===== config.mk =====
export PLATFORM = ihp-sg13g2
export DESIGN_NAME = load_store_unit
export DESIGN_NICKNAME = d
export VERILOG_FILES = /design/src/rtl/load_store_unit.sv
export SDC_FILE = /design/constraint.sdc
export NUM_CORES = 1
export LEC_CHECK = 0
export BUFFER_PORTS_ARGS = -buffer_cell sg13g2_buf_4
export CORE_ASPECT_RATIO = 1.75
export CORE_UTILIZATION = 57
export DETAILED_ROUTE_END_ITERATION = 7
export PLACE_DENSITY_LB_ADDON = 0.3
export RECOVER_POWER = 25
export SKIP_CTS_REPAIR_TIMING = 1
export SYNTH_ARGS = -nofsm -noshare
export SYNTH_HDL_FRONTEND = slang
export SYNTH_SLANG_ARGS = --single-unit

===== constraint.sdc =====
create_clock -name Clk -period 3.3 [get_ports Clk]
set_input_delay 0.495 -clock Clk [delete_from_list [all_inputs] [get_ports Clk]]
set_output_delay 0.495 -clock Clk [all_outputs]
set_load 0.05 [all_outputs]

===== src/rtl/load_store_unit.sv =====
// load_store_unit: sequencer between the execute stage and a word-addressed
// data memory. It handles byte/half/word loads and stores, does
// read-modify-write for sub-word stores, and returns extended load data
// with a one-cycle response pulse.
// Build option: define LSU_FAULT_CHECK_EN to reject illegal sizes,
// misaligned and out-of-range requests. Without it, addresses are aligned
// down and the word index wraps modulo MEM_WORDS.
module load_store_unit #(
  parameter int MEM_WORDS  = 32,
  parameter int ADDR_WIDTH = 32
) (
  input  logic                  Clk,
  input  logic                  Rst_n,
  input  logic                  ReqValid,
  output logic                  ReqReady,
  input  logic                  ReqWrite,
  input  logic [1:0]            ReqSize,
  input  logic                  ReqSigned,
  input  logic [ADDR_WIDTH-1:0] ReqAddr,
  input  logic [31:0]           ReqWData,
  output logic                  RespValid,
  output logic [31:0]           RespRData,
  output logic                  RespFault,
  output logic [ADDR_WIDTH-1:0] MemAddress,
  output logic [31:0]           MemWriteData,
  output logic                  MemRead,
  output logic                  MemWrite,
  input  logic [31:0]           MemReadData
);

  localparam logic [2:0] IDLE    = 3'd0;
  localparam logic [2:0] READ    = 3'd1;
  localparam logic [2:0] CAPTURE = 3'd2;
  localparam logic [2:0] MERGE   = 3'd3;
  localparam logic [2:0] WRITE   = 3'd4;
  localparam logic [2:0] RESP    = 3'd5;

`ifdef LSU_FAULT_CHECK_EN
  localparam logic [ADDR_WIDTH-1:0] MEM_LIMIT = ADDR_WIDTH'(MEM_WORDS);
`else
  localparam logic [ADDR_WIDTH-1:0] IDX_MASK = ADDR_WIDTH'(MEM_WORDS - 1);
`endif

  logic [2:0]            state_r, next_s;
  logic                  write_r, signed_r;
  logic [1:0]            size_r, lane_r;
  logic [31:0]           wdata_r;
  logic [ADDR_WIDTH-1:0] mem_addr_r;
  logic [31:0]           mem_wdata_r;
  logic                  mem_read_r, mem_write_r, resp_valid_r;
  logic [31:0]           resp_rdata_r;
  logic [1:0]            size_norm_s, lane_norm_s;
  logic [ADDR_WIDTH-1:0] idx_s;
`ifdef LSU_FAULT_CHECK_EN
  logic                  fault_s;
  logic                  resp_fault_r;
`endif

  // Select the addressed lane(s) and zero- or sign-extend them.
  function automatic logic [31:0] extract_load(input logic [31:0] word,
                                               input logic [1:0]  size,
                                               input logic [1:0]  lane,
                                               input logic        sgn);
    logic [31:0] sh;
    sh = word >> {lane, 3'b000};
    case (size)
      2'b00:   return sgn ? {{24{sh[7]}}, sh[7:0]} : {24'h000000, sh[7:0]};
      2'b01:   return sgn ? {{16{sh[15]}}, sh[15:0]} : {16'h0000, sh[15:0]};
      default: return word;
    endcase
  endfunction

  // Replace only the addressed lane(s) of the read word with store data.
  function automatic logic [31:0] merge_store(input logic [31:0] word,
                                              input logic [31:0] wdata,
                                              input logic [1:0]  size,
                                              input logic [1:0]  lane);
    logic [31:0] mask;
    case (size)
      2'b00:   mask = 32'h000000FF;
      2'b01:   mask = 32'h0000FFFF;
      default: mask = 32'hFFFFFFFF;
    endcase
    return (word & ~(mask << {lane, 3'b000})) | ((wdata & mask) << {lane, 3'b000});
  endfunction

  // Decode the incoming request: normalised size, lane, word index, fault.
  always_comb begin
    idx_s = ReqAddr >> 2'd2;
    if (ReqSize == 2'b11) begin
      size_norm_s = 2'b10;
    end else begin
      size_norm_s = ReqSize;
    end
    case (size_norm_s)
      2'b00:   lane_norm_s = ReqAddr[1:0];
      2'b01:   lane_norm_s = {ReqAddr[1], 1'b0};
      default: lane_norm_s = 2'b00;
    endcase
`ifdef LSU_FAULT_CHECK_EN
    fault_s = (ReqSize == 2'b11) ||
              ((ReqSize == 2'b01) && ReqAddr[0]) ||
              ((ReqSize == 2'b10) && (ReqAddr[1:0] != 2'b00)) ||
              (idx_s >= MEM_LIMIT);
`else
    idx_s = idx_s & IDX_MASK;
`endif
  end

  // Next-state selection for the request sequencer.
  always_comb begin
    next_s = state_r;
    case (state_r)
      IDLE: begin
        if (!ReqValid) begin
          next_s = IDLE;
`ifdef LSU_FAULT_CHECK_EN
        end else if (fault_s) begin
          next_s = RESP;
`endif
        end else if (ReqWrite && (size_norm_s == 2'b10)) begin
          next_s = WRITE;
        end else begin
          next_s = READ;
        end
      end
      READ: begin
        if (write_r) begin
          next_s = MERGE;
        end else begin
          next_s = CAPTURE;
        end
      end
      CAPTURE: next_s = RESP;
      MERGE:   next_s = WRITE;
      WRITE:   next_s = RESP;
      RESP:    next_s = IDLE;
      default: next_s = IDLE;
    endcase
  end

  // State register; strobes are registered from the state being entered.
  always_ff @(posedge Clk or negedge Rst_n) begin
    if (!Rst_n) begin
      state_r      <= IDLE;
      mem_read_r   <= 1'b0;
      mem_write_r  <= 1'b0;
      resp_valid_r <= 1'b0;
    end else begin
      state_r      <= next_s;
      mem_read_r   <= (next_s == READ);
      mem_write_r  <= (next_s == WRITE);
      resp_valid_r <= (next_s == RESP);
    end
  end

  // Capture the request fields on acceptance.
  always_ff @(posedge Clk or negedge Rst_n) begin
    if (!Rst_n) begin
      write_r  <= 1'b0;
      size_r   <= 2'b00;
      signed_r <= 1'b0;
      lane_r   <= 2'b00;
      wdata_r  <= 32'h00000000;
    end else if ((state_r == IDLE) && ReqValid) begin
      write_r  <= ReqWrite;
      size_r   <= size_norm_s;
      signed_r <= ReqSigned;
      lane_r   <= lane_norm_s;
      wdata_r  <= ReqWData;
    end
  end

  // Memory address held from acceptance through WRITE; write word built here.
  always_ff @(posedge Clk or negedge Rst_n) begin
    if (!Rst_n) begin
      mem_addr_r  <= '0;
      mem_wdata_r <= 32'h00000000;
    end else begin
      if ((state_r == IDLE) && (next_s != IDLE) && (next_s != RESP)) begin
        mem_addr_r <= idx_s;
      end
      if ((state_r == IDLE) && (next_s == WRITE)) begin
        mem_wdata_r <= ReqWData;
      end else if (state_r == MERGE) begin
        mem_wdata_r <= merge_store(MemReadData, wdata_r, size_r, lane_r);
      end
    end
  end

  // Response data registered on entry to RESP and held until the next one.
  always_ff @(posedge Clk or negedge Rst_n) begin
    if (!Rst_n) begin
      resp_rdata_r <= 32'h00000000;
    end else if (next_s == RESP) begin
      if (state_r == CAPTURE) begin
        resp_rdata_r <= extract_load(MemReadData, size_r, lane_r, signed_r);
      end else begin
        resp_rdata_r <= 32'h00000000;
      end
    end
  end

`ifdef LSU_FAULT_CHECK_EN
  // Fault flag: only a rejected request goes straight from IDLE to RESP.
  always_ff @(posedge Clk or negedge Rst_n) begin
    if (!Rst_n) begin
      resp_fault_r <= 1'b0;
    end else if (next_s == RESP) begin
      resp_fault_r <= (state_r == IDLE);
    end
  end
  assign RespFault = resp_fault_r;
`else
  assign RespFault = 1'b0;
`endif

  assign ReqReady     = (state_r == IDLE);
  assign RespValid    = resp_valid_r;
  assign RespRData    = resp_rdata_r;
  assign MemAddress   = mem_addr_r;
  assign MemWriteData = mem_wdata_r;
  assign MemRead      = mem_read_r;
  assign MemWrite     = mem_write_r;

endmodule

[Word-level counts from Yosys, hierarchy flattened]
Cells that the tools add are included.
Operators by class
  eq/ne operators: 12
  reductions and logical operators: 11
  $mul: 0
  bitwise logic cells: 4
  shifts and indexed selects: 3
  div/mod/pow operators: 0
  order comparisons: 0
  mux-type cells: 15
  add/subtract/negate cells: 0
Operators with widths (number)
  32-bit two-way mux: 7
  32-bit case mux with 2 select lines: 2
  32-bit bitwise AND: 2
  32-bit by 5-bit left shift with 32-bit output: 2
  32-bit inverter: 1
  32-bit OR: 1
  32-bit by 5-bit >> shifter with 16-bit output: 1
  3-bit case mux with 4 select lines: 1
  3-bit equality test, second input constant: 3
  3-bit by 1-bit equality test with 1-bit output, second input constant: 2
  3-bit by 2-bit equality test with 1-bit output, second input constant: 2
  3-bit two-way mux: 2
  1-bit logical AND: 5
  2-bit by 1-bit equality test with 1-bit output, second input constant: 2
  2-bit equality test, second input constant: 2
  2-bit logical NOT: 2
  2-bit case mux with 2 select lines: 1
  3-bit logical NOT: 1
  3-bit inequality test, second input constant: 1
  3-bit nonzero test: 1
  2-bit two-way mux: 1
  2-bit nonzero test: 1
  2-bit OR reduction: 1
  1-bit two-way mux: 1
Storage, ports and cells
  memory bits (read-only): 0
  latch bits: 0
  register bits after elaboration: 113
  output and inout bits: 101
  memories: 0
  bits of input ports: 103
  memory bits (writable): 0

[Logic depth before layout (Yosys ltp)]
Gate-level depths: netlist (run 1).
  depth in word-level cells: 16
  mapped depth: 10
  depth with buffers taken out: 6

[Worst setup path after synthesis (run 1)]
No wires, ideal clock.
  kind: input port to flip-flop
  start point: in ReqWrite
  end point: reg mem_wdata_r[0] (netlist: MemWriteData[0])
  path slack: 1.939 ns
  data required time: 3.177 ns
  stages on the path: 8
  path buffers: 3
  arrival time: 1.238 ns
  setup time: 0.123 ns
  cells stage by stage: and2_1 -> and4_1 -> buf_8 -> nor2_1 -> buf_4 -> inv_4 -> buf_8 -> mux2_1
On the way
  longest elaborated chain between the ends: 7
  elaborated cells on any way between the ends: 8
Ends and longest elaborated chain
  start, declared: RTL line 16  | input logic ReqWrite,
  1-bit logical AND *: RTL line 121  | end else if (ReqWrite && (size_norm_s == 2'b10)) begin
  3-bit two-way mux *: RTL line 121
  3-bit two-way mux *: RTL line 115  | if (!ReqValid) begin
  3-bit case mux with 4 select lines *: RTL line 113  | case (state_r)
  3-bit equality test *: RTL line 183  | if ((state_r == IDLE) && (next_s == WRITE)) begin
  1-bit logical AND *: RTL line 183
  32-bit two-way mux or 2-bit nonzero test (tied branches)
  end signal, assigned: RTL line 184  | mem_wdata_r <= ReqWData;
  end signal, assigned: RTL line 186  | mem_wdata_r <= merge_store(MemReadData, wdata_r, size_r, lane_r);
  end, declared: RTL line 49  | logic [31:0] mem_wdata_r;
Every way passes the cells marked *; elsewhere a longest branch is shown, timed or not.
A chain may end at the register's enable or synchronous reset.

[Final worst setup path (run 1)]
  start point: reg state_r[0]
  end point: reg wdata_r[15]
On the way
  longest elaborated chain between the ends: 2
Ends and longest elaborated chain
  start, declared: RTL line 44  | logic [2:0] state_r, next_s;
  start signal, assigned: RTL line 150  | state_r <= next_s;
  3-bit logical NOT: RTL line 165  | end else if ((state_r == IDLE) && ReqValid) begin
  1-bit logical AND: RTL line 165
  end signal, assigned: RTL line 170  | wdata_r <= ReqWData;
  end, declared: RTL line 47  | logic [31:0] wdata_r;
No other way between the ends.

==> metrics.log, run 1 <==
INFO  metric outcome = finished with violations
INFO  metric violations = fanout limit
INFO  metric cp-startpoint = state_r[0]
INFO  metric yosys_warnings = 1
INFO  metric drt_iter0_drc = 528
INFO  metric grt_usage = a little over an eighth
INFO  metric fin_max_slew_vios = 0
INFO  metric finalSetupViolCount = 0
INFO  metric nFillCells = 787
INFO  metric starting_density = 58.8%
INFO  metric core_area = between 0.015 and 0.02 sq mm
INFO  metric cts_sinks = 113
INFO  metric largest_net_degree_at_the_start_of_global_routing = 17
INFO  metric port_buffers = 150
INFO  metric synth_top_cell_by_area = sg13g2_dfrbpq_1
INFO  metric cts.clk_slew.worst_paths = 0.02 ns
INFO  metric antenna_found_initial = 0
INFO  metric drv.max_cap_violation_count = 0
INFO  metric cts-buffers-inserted = 49
INFO  metric dieHeight = roughly 220 um
INFO  metric ctsRootBufferMaster = sg13g2_buf_8
INFO  metric flow.area_growth_from_synthesis = 32.5%
INFO  metric critical_path_arrival = 2.13 ns
INFO  metric drive_above_1_share = 22.0%
INFO  metric syn-cell-area = 0.0113 sq mm
INFO  metric critical-path-top-delay-family = buffers and inverters
INFO  metric remaining_drc_errors = 0
INFO  metric dp_hpwl = between 20,000 and 25,000 um
INFO  metric finalWeightedCongestion = 0.582
INFO  metric nWellTaps = 0
INFO  metric synth_top_cell_area_share = 48.9%
INFO  metric synth_seq_cells = ~110
INFO  metric detail-route-antenna-nets = 0
INFO  metric max_fanout_violation_count = 1
INFO  metric fp.dieW = 142 um
INFO  metric drt-pass1-iter-count = 5
INFO  metric most_instantiated_library_cell_after_synthesis = sg13g2_dfrbpq_1
INFO  metric dpl-instance-area = 0.0134 sq mm
INFO  metric vdd_ir_drop_max = around 7.5 mV
INFO  metric finalPower = 7820 uW
INFO  metric stdcell_area = ~0.015 sq mm
INFO  metric hold_violations = 0
INFO  metric route.detailed.vias_per_inst = 6.56
INFO  metric cellPowerDensity = 521 mW/mm^2
INFO  metric via_count_of_the_first_global_routing_pass = 6,035
INFO  metric synthesis.instances = about 700
INFO  metric dr_total_vias = 6,118
INFO  metric cp_cell_sequence = nor2_2, nand3_1, buf_1, buf_1, buf_1, buf_1, mux2_1
INFO  metric die-area = ~0.031 sq mm
INFO  metric grt_overflow_total = 0
INFO  metric drt-total-wl = between 20,000 and 30,000 um
INFO  metric antenna_cell_count = 0
INFO  metric num_io_pins = approximately 200
INFO  metric p_leak = between 0.4 and 0.5 uW
INFO  metric cp_slowest_cell = sg13g2_nand3_1
INFO  metric critPathMaxStageDelay = 0.38 ns
INFO  metric yosys-top-cells-area = sg13g2_dfrbpq_1, sg13g2_mux2_1, sg13g2_o21ai_1, sg13g2_nand2_1, sg13g2_a21oi_1
INFO  metric sequential_cell_area_fraction_in_the_yosys_report = 48.9%
INFO  metric largest_clock_skew_in_the_final_design = 0.0107 ns
INFO  metric post_detailed_route_wirelength_per_cell = 32.1 um
INFO  metric worst_hold_startpoint = MemWriteData[28]
INFO  metric tritoncts = built
INFO  metric hold_path.class = flip-flop to flip-flop
INFO  metric tns = 0 ns
INFO  metric clock_latency = 0.37 ns
INFO  metric required_time_worst_endpoint = around 3.5 ns
INFO  metric avgSynthCellArea = 16.2 sq um
INFO  metric crit_type = flip-flop to flip-flop
INFO  metric nNetsFinal = around 1,000
INFO  metric synth.cells.most_frequent = sg13g2_dfrbpq_1, sg13g2_o21ai_1, sg13g2_nand2_1, sg13g2_a21oi_1, sg13g2_mux2_1
INFO  metric grt_pass1_wl = 44,900 um
INFO  metric rsz0062_at_grt = false
INFO  metric synth_ff_type = sg13g2_dfrbpq_1
INFO  metric finalCritPeriodShare = 57.3%
INFO  metric maxSlewHeadroom = 83.0%
INFO  metric cts_max_path_buffers = 3
INFO  metric synth.distinct_cells = 30
INFO  metric post-route-min-period = 1.89 ns
INFO  metric worst_path_maximum_fanout = 8
INFO  metric cp-end-kind = flip-flop
INFO  metric worst-slew-pin-transition = ~0.43 ns
INFO  metric worstSetupStartpointType = flip-flop
INFO  metric cts_max_level = 5
INFO  metric worst-path-buf-inv = 4
INFO  metric max_freq = 0.529 GHz
INFO  metric num_rows = 48
INFO  metric worst_reg2reg_startpoint = state_r[0]
INFO  metric timing.hold.ws = 0.285 ns
INFO  metric worst_path_most_repeated_cell = sg13g2_buf_1
## metal layers
metal   wire, um  global-route usage, %  vias up
Metal2     15400                   35.2     2857
Metal1         -                      -     2930
Metal4      2680                   1.20        4
Metal5         6                      0        -
Metal3     11900                   17.8      327
## final cells by class
class / count / area, sq um / area share (%)
Clock buffer: 49 / 1500 / 10.0
Sequential cell: 113 / 5540 / 36.9
Tie cell: 28 / 203 / 1.35
Multi-Input combinational cell: 488 / 4870 / 32.5
Inverter: 9 / 49.0 / 0.327
Timing Repair Buffer: 231 / 2760 / 18.4
Clock inverter: 15 / 81.6 / 0.544
## cells in the final DEF, fill, tap and decap left out, drive strengths merged
cell type,n
and2,11
nor2b,27
nor3,12
dfrbpq,113
nand2,87
nor2,42
a22oi,41
a221oi,8
mux2,51
nand3b,8
inv,24
nor4,9
and4,1
a21oi,57
or2,1
nand2b,26
o21ai,101
nand3,2
buf,280
nand4,1
tielo,28
a21o,3
## final timing paths
path,endpoint,slack [ns],cells past startpoint
max,wdata_r[15],1.41,7
min,MemWriteData[28],0.28,2
max reg2reg,wdata_r[15],1.41,7
min reg2reg,MemWriteData[28],0.28,2
max in group asynchronous,MemWriteData[0],1.93,5
min in group asynchronous,MemAddress[3],0.46,1
## registers in the layout, summed over array words and instances (netlist names)
name and flops:
MemAddress 5, MemWrite 1, size_r 2, RespRData 32, wdata_r 32, state_r 3
write_r 1, signed_r 1, MemRead 1, MemWriteData 32, RespValid 1, lane_r 2
## cells by family (layout without fill, tap and decap cells)
group                  Yosys count  after routing  share of synthesized area, %
AND/OR/NAND/NOR                227            227                          16.9
AO/OA/AOI/OAI                  210            210                          18.0
flip-flops                     113            113                          48.9
buffers and inverters           95            304                          7.97
multiplexers                    51             51                          8.18
other                            1             28                        0.0641
## report_power, final
group	internal (uW)	total [uW]	switching (uW)
clock network	1450	2020	572
registers	2660	3000	337
logic	1090	2800	1710
## worst reg2reg max path, stage by stage (launching register included)
cell	delay, ns
sg13g2_dfrbpq_1	0.24
sg13g2_nor2_2	0.10
sg13g2_nand3_1	0.38
sg13g2_buf_1	0.25
sg13g2_buf_1	0.20
sg13g2_buf_1	0.22
sg13g2_buf_1	0.21
sg13g2_mux2_1	0.17
## stage by stage
stage | util, % | cells | worst slack (ns)
final | 77.9 | 933 | 1.41
after floorplan | - | 724 | 1.94
after detailed placement | 69.8 | 869 | 1.20
after CTS | 78.0 | 933 | 1.41
after global routing | 77.9 | 933 | 1.28
after global placement | 69.8 | 869 | 1.24
Power figures use the tool's default switching activity.
==> run 2: changes to the inputs <==
--- a/config.mk
+++ b/config.mk
@@ -7,7 +7,7 @@
 export LEC_CHECK = 0
 export BUFFER_PORTS_ARGS = -buffer_cell sg13g2_buf_4
 export CORE_ASPECT_RATIO = 1.75
-export CORE_UTILIZATION = 57
+export CORE_UTILIZATION = 53
 export DETAILED_ROUTE_END_ITERATION = 7
 export PLACE_DENSITY_LB_ADDON = 0.3
 export RECOVER_POWER = 25
==> constraint.sdc (replaced) <==
create_clock -name Clk -period 2 [get_ports Clk]
set_input_delay 0.3 -clock Clk [delete_from_list [all_inputs] [get_ports Clk]]
set_output_delay 0.3 -clock Clk [all_outputs]
set_load 0.05 [all_outputs]
==> run 2 against run 1 <==
- combinational power up 66%
- clock skew up 0.0067 ns
- global-route usage decreased by 0.31 points
- design area up 0.24%
- register-to-register slack worse by 0.99 ns
- worst hold slack lost 0.18 ns
- largest cell class unchanged
- the run still ends with fanout limit unresolved
- critical endpoint is now MemWriteData[4]
- critical path depth did not move
- clock power increased by 65%
- via count is 1.6% higher
- core utilization is 5.6 points lower
- maximum frequency grew 19%
==> metrics.log, run 2 (synthesis gave the netlist of run 1 again) <==
INFO  metric port_buffers = 150
INFO  metric layout.cells.most_common = sg13g2_buf_4
INFO  metric worstRegToRegCells = 7
INFO  metric largest_net_degree_at_the_start_of_global_routing = 17
INFO  metric cts_sinks = around 110
INFO  metric ctsRootBufferMaster = sg13g2_buf_8
INFO  metric worst-slew-pin-transition = slightly below 0.4 ns
INFO  metric cp-startpoint = state_r[0]
INFO  metric cp_cell_sequence = nor2_2, and4_1, nor2_1, buf_4, buf_1, buf_1, o21ai_1
INFO  metric cts_max_level = 5
INFO  metric outcome = finished with violations
INFO  metric metal4_wire_len = 3380 um
INFO  metric antenna_cell_count = 0
INFO  metric cp_slowest_cell = sg13g2_nor2_1
INFO  metric p_leak = 0.490 uW
INFO  metric grt_usage = 12.7%
INFO  metric fp.dieW = 145 um
INFO  metric max_freq = between 0.6 and 0.7 GHz
INFO  metric remaining_drc_errors = 0
INFO  metric stdcell_area = 0.0150 sq mm
INFO  metric cts.clk_slew.worst_paths = 0.02 ns
INFO  metric cts-buffers-inserted = 49
INFO  metric timing.rr.end = MemWriteData[4]
INFO  metric flow.area_growth_from_synthesis = 32.8%
INFO  metric cp-end-kind = flip-flop
INFO  metric multiInputGateArea = 0.00487 sq mm
INFO  metric p_seq_share = 38.3%
INFO  metric mostFrequentLayoutCells = sg13g2_buf_4, sg13g2_dfrbpq_1, sg13g2_o21ai_1
INFO  metric r2r_setup_slack = 0.42 ns
INFO  metric tns = 0 ns
INFO  metric worstSetupStartpointType = flip-flop
INFO  metric vdd_ir_drop_max = 9.83 mV
INFO  metric drt_iter0_drc = 639
INFO  metric finalCritPeriodShare = between 70 and 80%
INFO  metric drt-pass1-iter-count = 5
INFO  metric power_frac_comb = 36.0%
INFO  metric nNetsFinal = 1,025
INFO  metric worst_reg2reg_startpoint = state_r[0]
INFO  metric sequential_cell_area = ~0.0055 sq mm
INFO  metric crit_type = flip-flop to flip-flop
INFO  metric cell_internal_pwr = 8590 uW
INFO  metric post_detailed_route_wirelength_per_cell = 32.9 um
INFO  metric finalWeightedCongestion = 0.597
INFO  metric dieHeight = 228 um
INFO  metric num_io_pins = just over 200
INFO  metric routed.top_layer = Metal5
INFO  metric drt-total-wl = 30,800 um
INFO  metric worst_path_most_repeated_cell = sg13g2_buf_1
INFO  metric post-route-min-period = approximately 1.6 ns
INFO  metric drive_above_1_share = between 20% and 30%
INFO  metric dp_hpwl = roughly 24,000 um
INFO  metric cellPowerDensity = 860 mW/mm^2
INFO  metric cts_max_path_buffers = 3
INFO  metric critical_path_arrival = 1.82 ns
INFO  metric clock_latency = 0.37 ns
INFO  metric worst_path_maximum_fanout = 8
INFO  metric detail_route.wirelength.metal2 = 15,200 um
INFO  metric capture_point_of_the_worst_path = MemWriteData[4]
INFO  metric violations = fanout limit
INFO  metric route.detailed.vias_per_inst = 6.65
INFO  metric finalPower = ~13,000 uW
INFO  metric tritoncts = built
INFO  metric critPathMaxStageDelay = around 0.32 ns
INFO  metric detail-route-antenna-nets = 0
INFO  metric maxSlewHeadroom = 84.3%
INFO  metric dpl-instance-area = about 0.013 sq mm
INFO  metric die-area = 0.0332 sq mm
INFO  metric antenna_found_initial = 0
INFO  metric fin_max_slew_vios = 0
INFO  metric num_rows = 50
INFO  metric max_fanout_violation_count = 1
INFO  metric nFillCells = 935
INFO  metric finalSetupViolCount = 0
INFO  metric hold_path.class = input port to flip-flop
INFO  metric rsz0062_at_grt = false
INFO  metric starting_density = a little over half
INFO  metric nWellTaps = 0
INFO  metric core_area = 0.0208 sq mm
INFO  metric hold_violations = 0
INFO  metric largest_clock_skew_in_the_final_design = 0.0174 ns
INFO  metric pwr-share-clk = 25.8%
INFO  metric drv.max_cap_violation_count = 0
INFO  metric dr_total_vias = 6,215
INFO  metric switching_share = 33.5%
INFO  metric total_switching_power = 4340 uW
INFO  metric required_time_worst_endpoint = 2.24 ns
INFO  metric grt_overflow_total = 0
INFO  metric metal3_wirelength = 12,100 um
INFO  metric via_count_of_the_first_global_routing_pass = slightly above 6,000
INFO  metric grt_pass1_wl = 46,200 um
## run 2: worst min-delay path by stage
stage               cells past startpoint          endpoint  slack [ns]              from
finish                                  3         lane_r[1]        0.11        ReqAddr[1]
global route                            2       wdata_r[18]        0.07      ReqWData[18]
CTS                                     3         lane_r[1]         0.1        ReqAddr[1]
detailed placement                      2  MemWriteData[10]        0.28  MemWriteData[10]
global placement                        2  MemWriteData[27]        0.27  MemWriteData[27]
floorplan                               1        state_r[1]        0.29        state_r[2]
## run 2: stage by stage
step | hold slack [ns] | util (%) | std cells | setup slack (ns)
detailed placement | 0.280 | 64.8 | 871 | 0.308
global placement | 0.274 | 64.8 | 871 | 0.370
finish | 0.110 | 72.4 | 935 | 0.416
floorplan | 0.290 | - | 724 | 0.834
global route | 0.0727 | 72.4 | 935 | 0.264
CTS | 0.0954 | 72.4 | 935 | 0.445
## run 2: cell type report
| cell class | count | area share [%] |
|---|---|---|
| sequential | 113 | 36.8 |
| multi-input combinational | 488 | 32.4 |
| timing repair buffer | 233 | 18.5 |
| clock buffer | 49 | 10.0 |
| tie | 28 | 1.35 |
| clock inverter | 15 | 0.543 |
| inverter | 9 | 0.362 |
## run 2: worst max-delay path, delay by kind of cell, from the launching register on
| family | cells | cell delay, ns |
|---|---|---|
| buffers and inverters | 3 | 0.51 |
| AO/OA/AOI/OAI | 1 | 0.10 |
| AND/OR/NAND/NOR | 3 | 0.58 |
| flip-flops | 1 | 0.26 |
## run 2: routing by layer
metal	vias to the layer above	track usage, %
Metal3	403	17.4
Metal2	2867	33.5
Metal5	-	0
Metal4	7	2.49
Metal1	2938	-
## run 2: power groups by stage
stage | Clock [uW] | Sequential (uW) | Combinational (uW)
after floorplan | 0 | 5560 | 2460
after global placement | 0 | 4930 | 4440
after detailed placement | 0 | 4960 | 4560
after CTS | 3340 | 4950 | 4620
after global routing | 3470 | 5020 | 4990
final | 3330 | 4950 | 4650
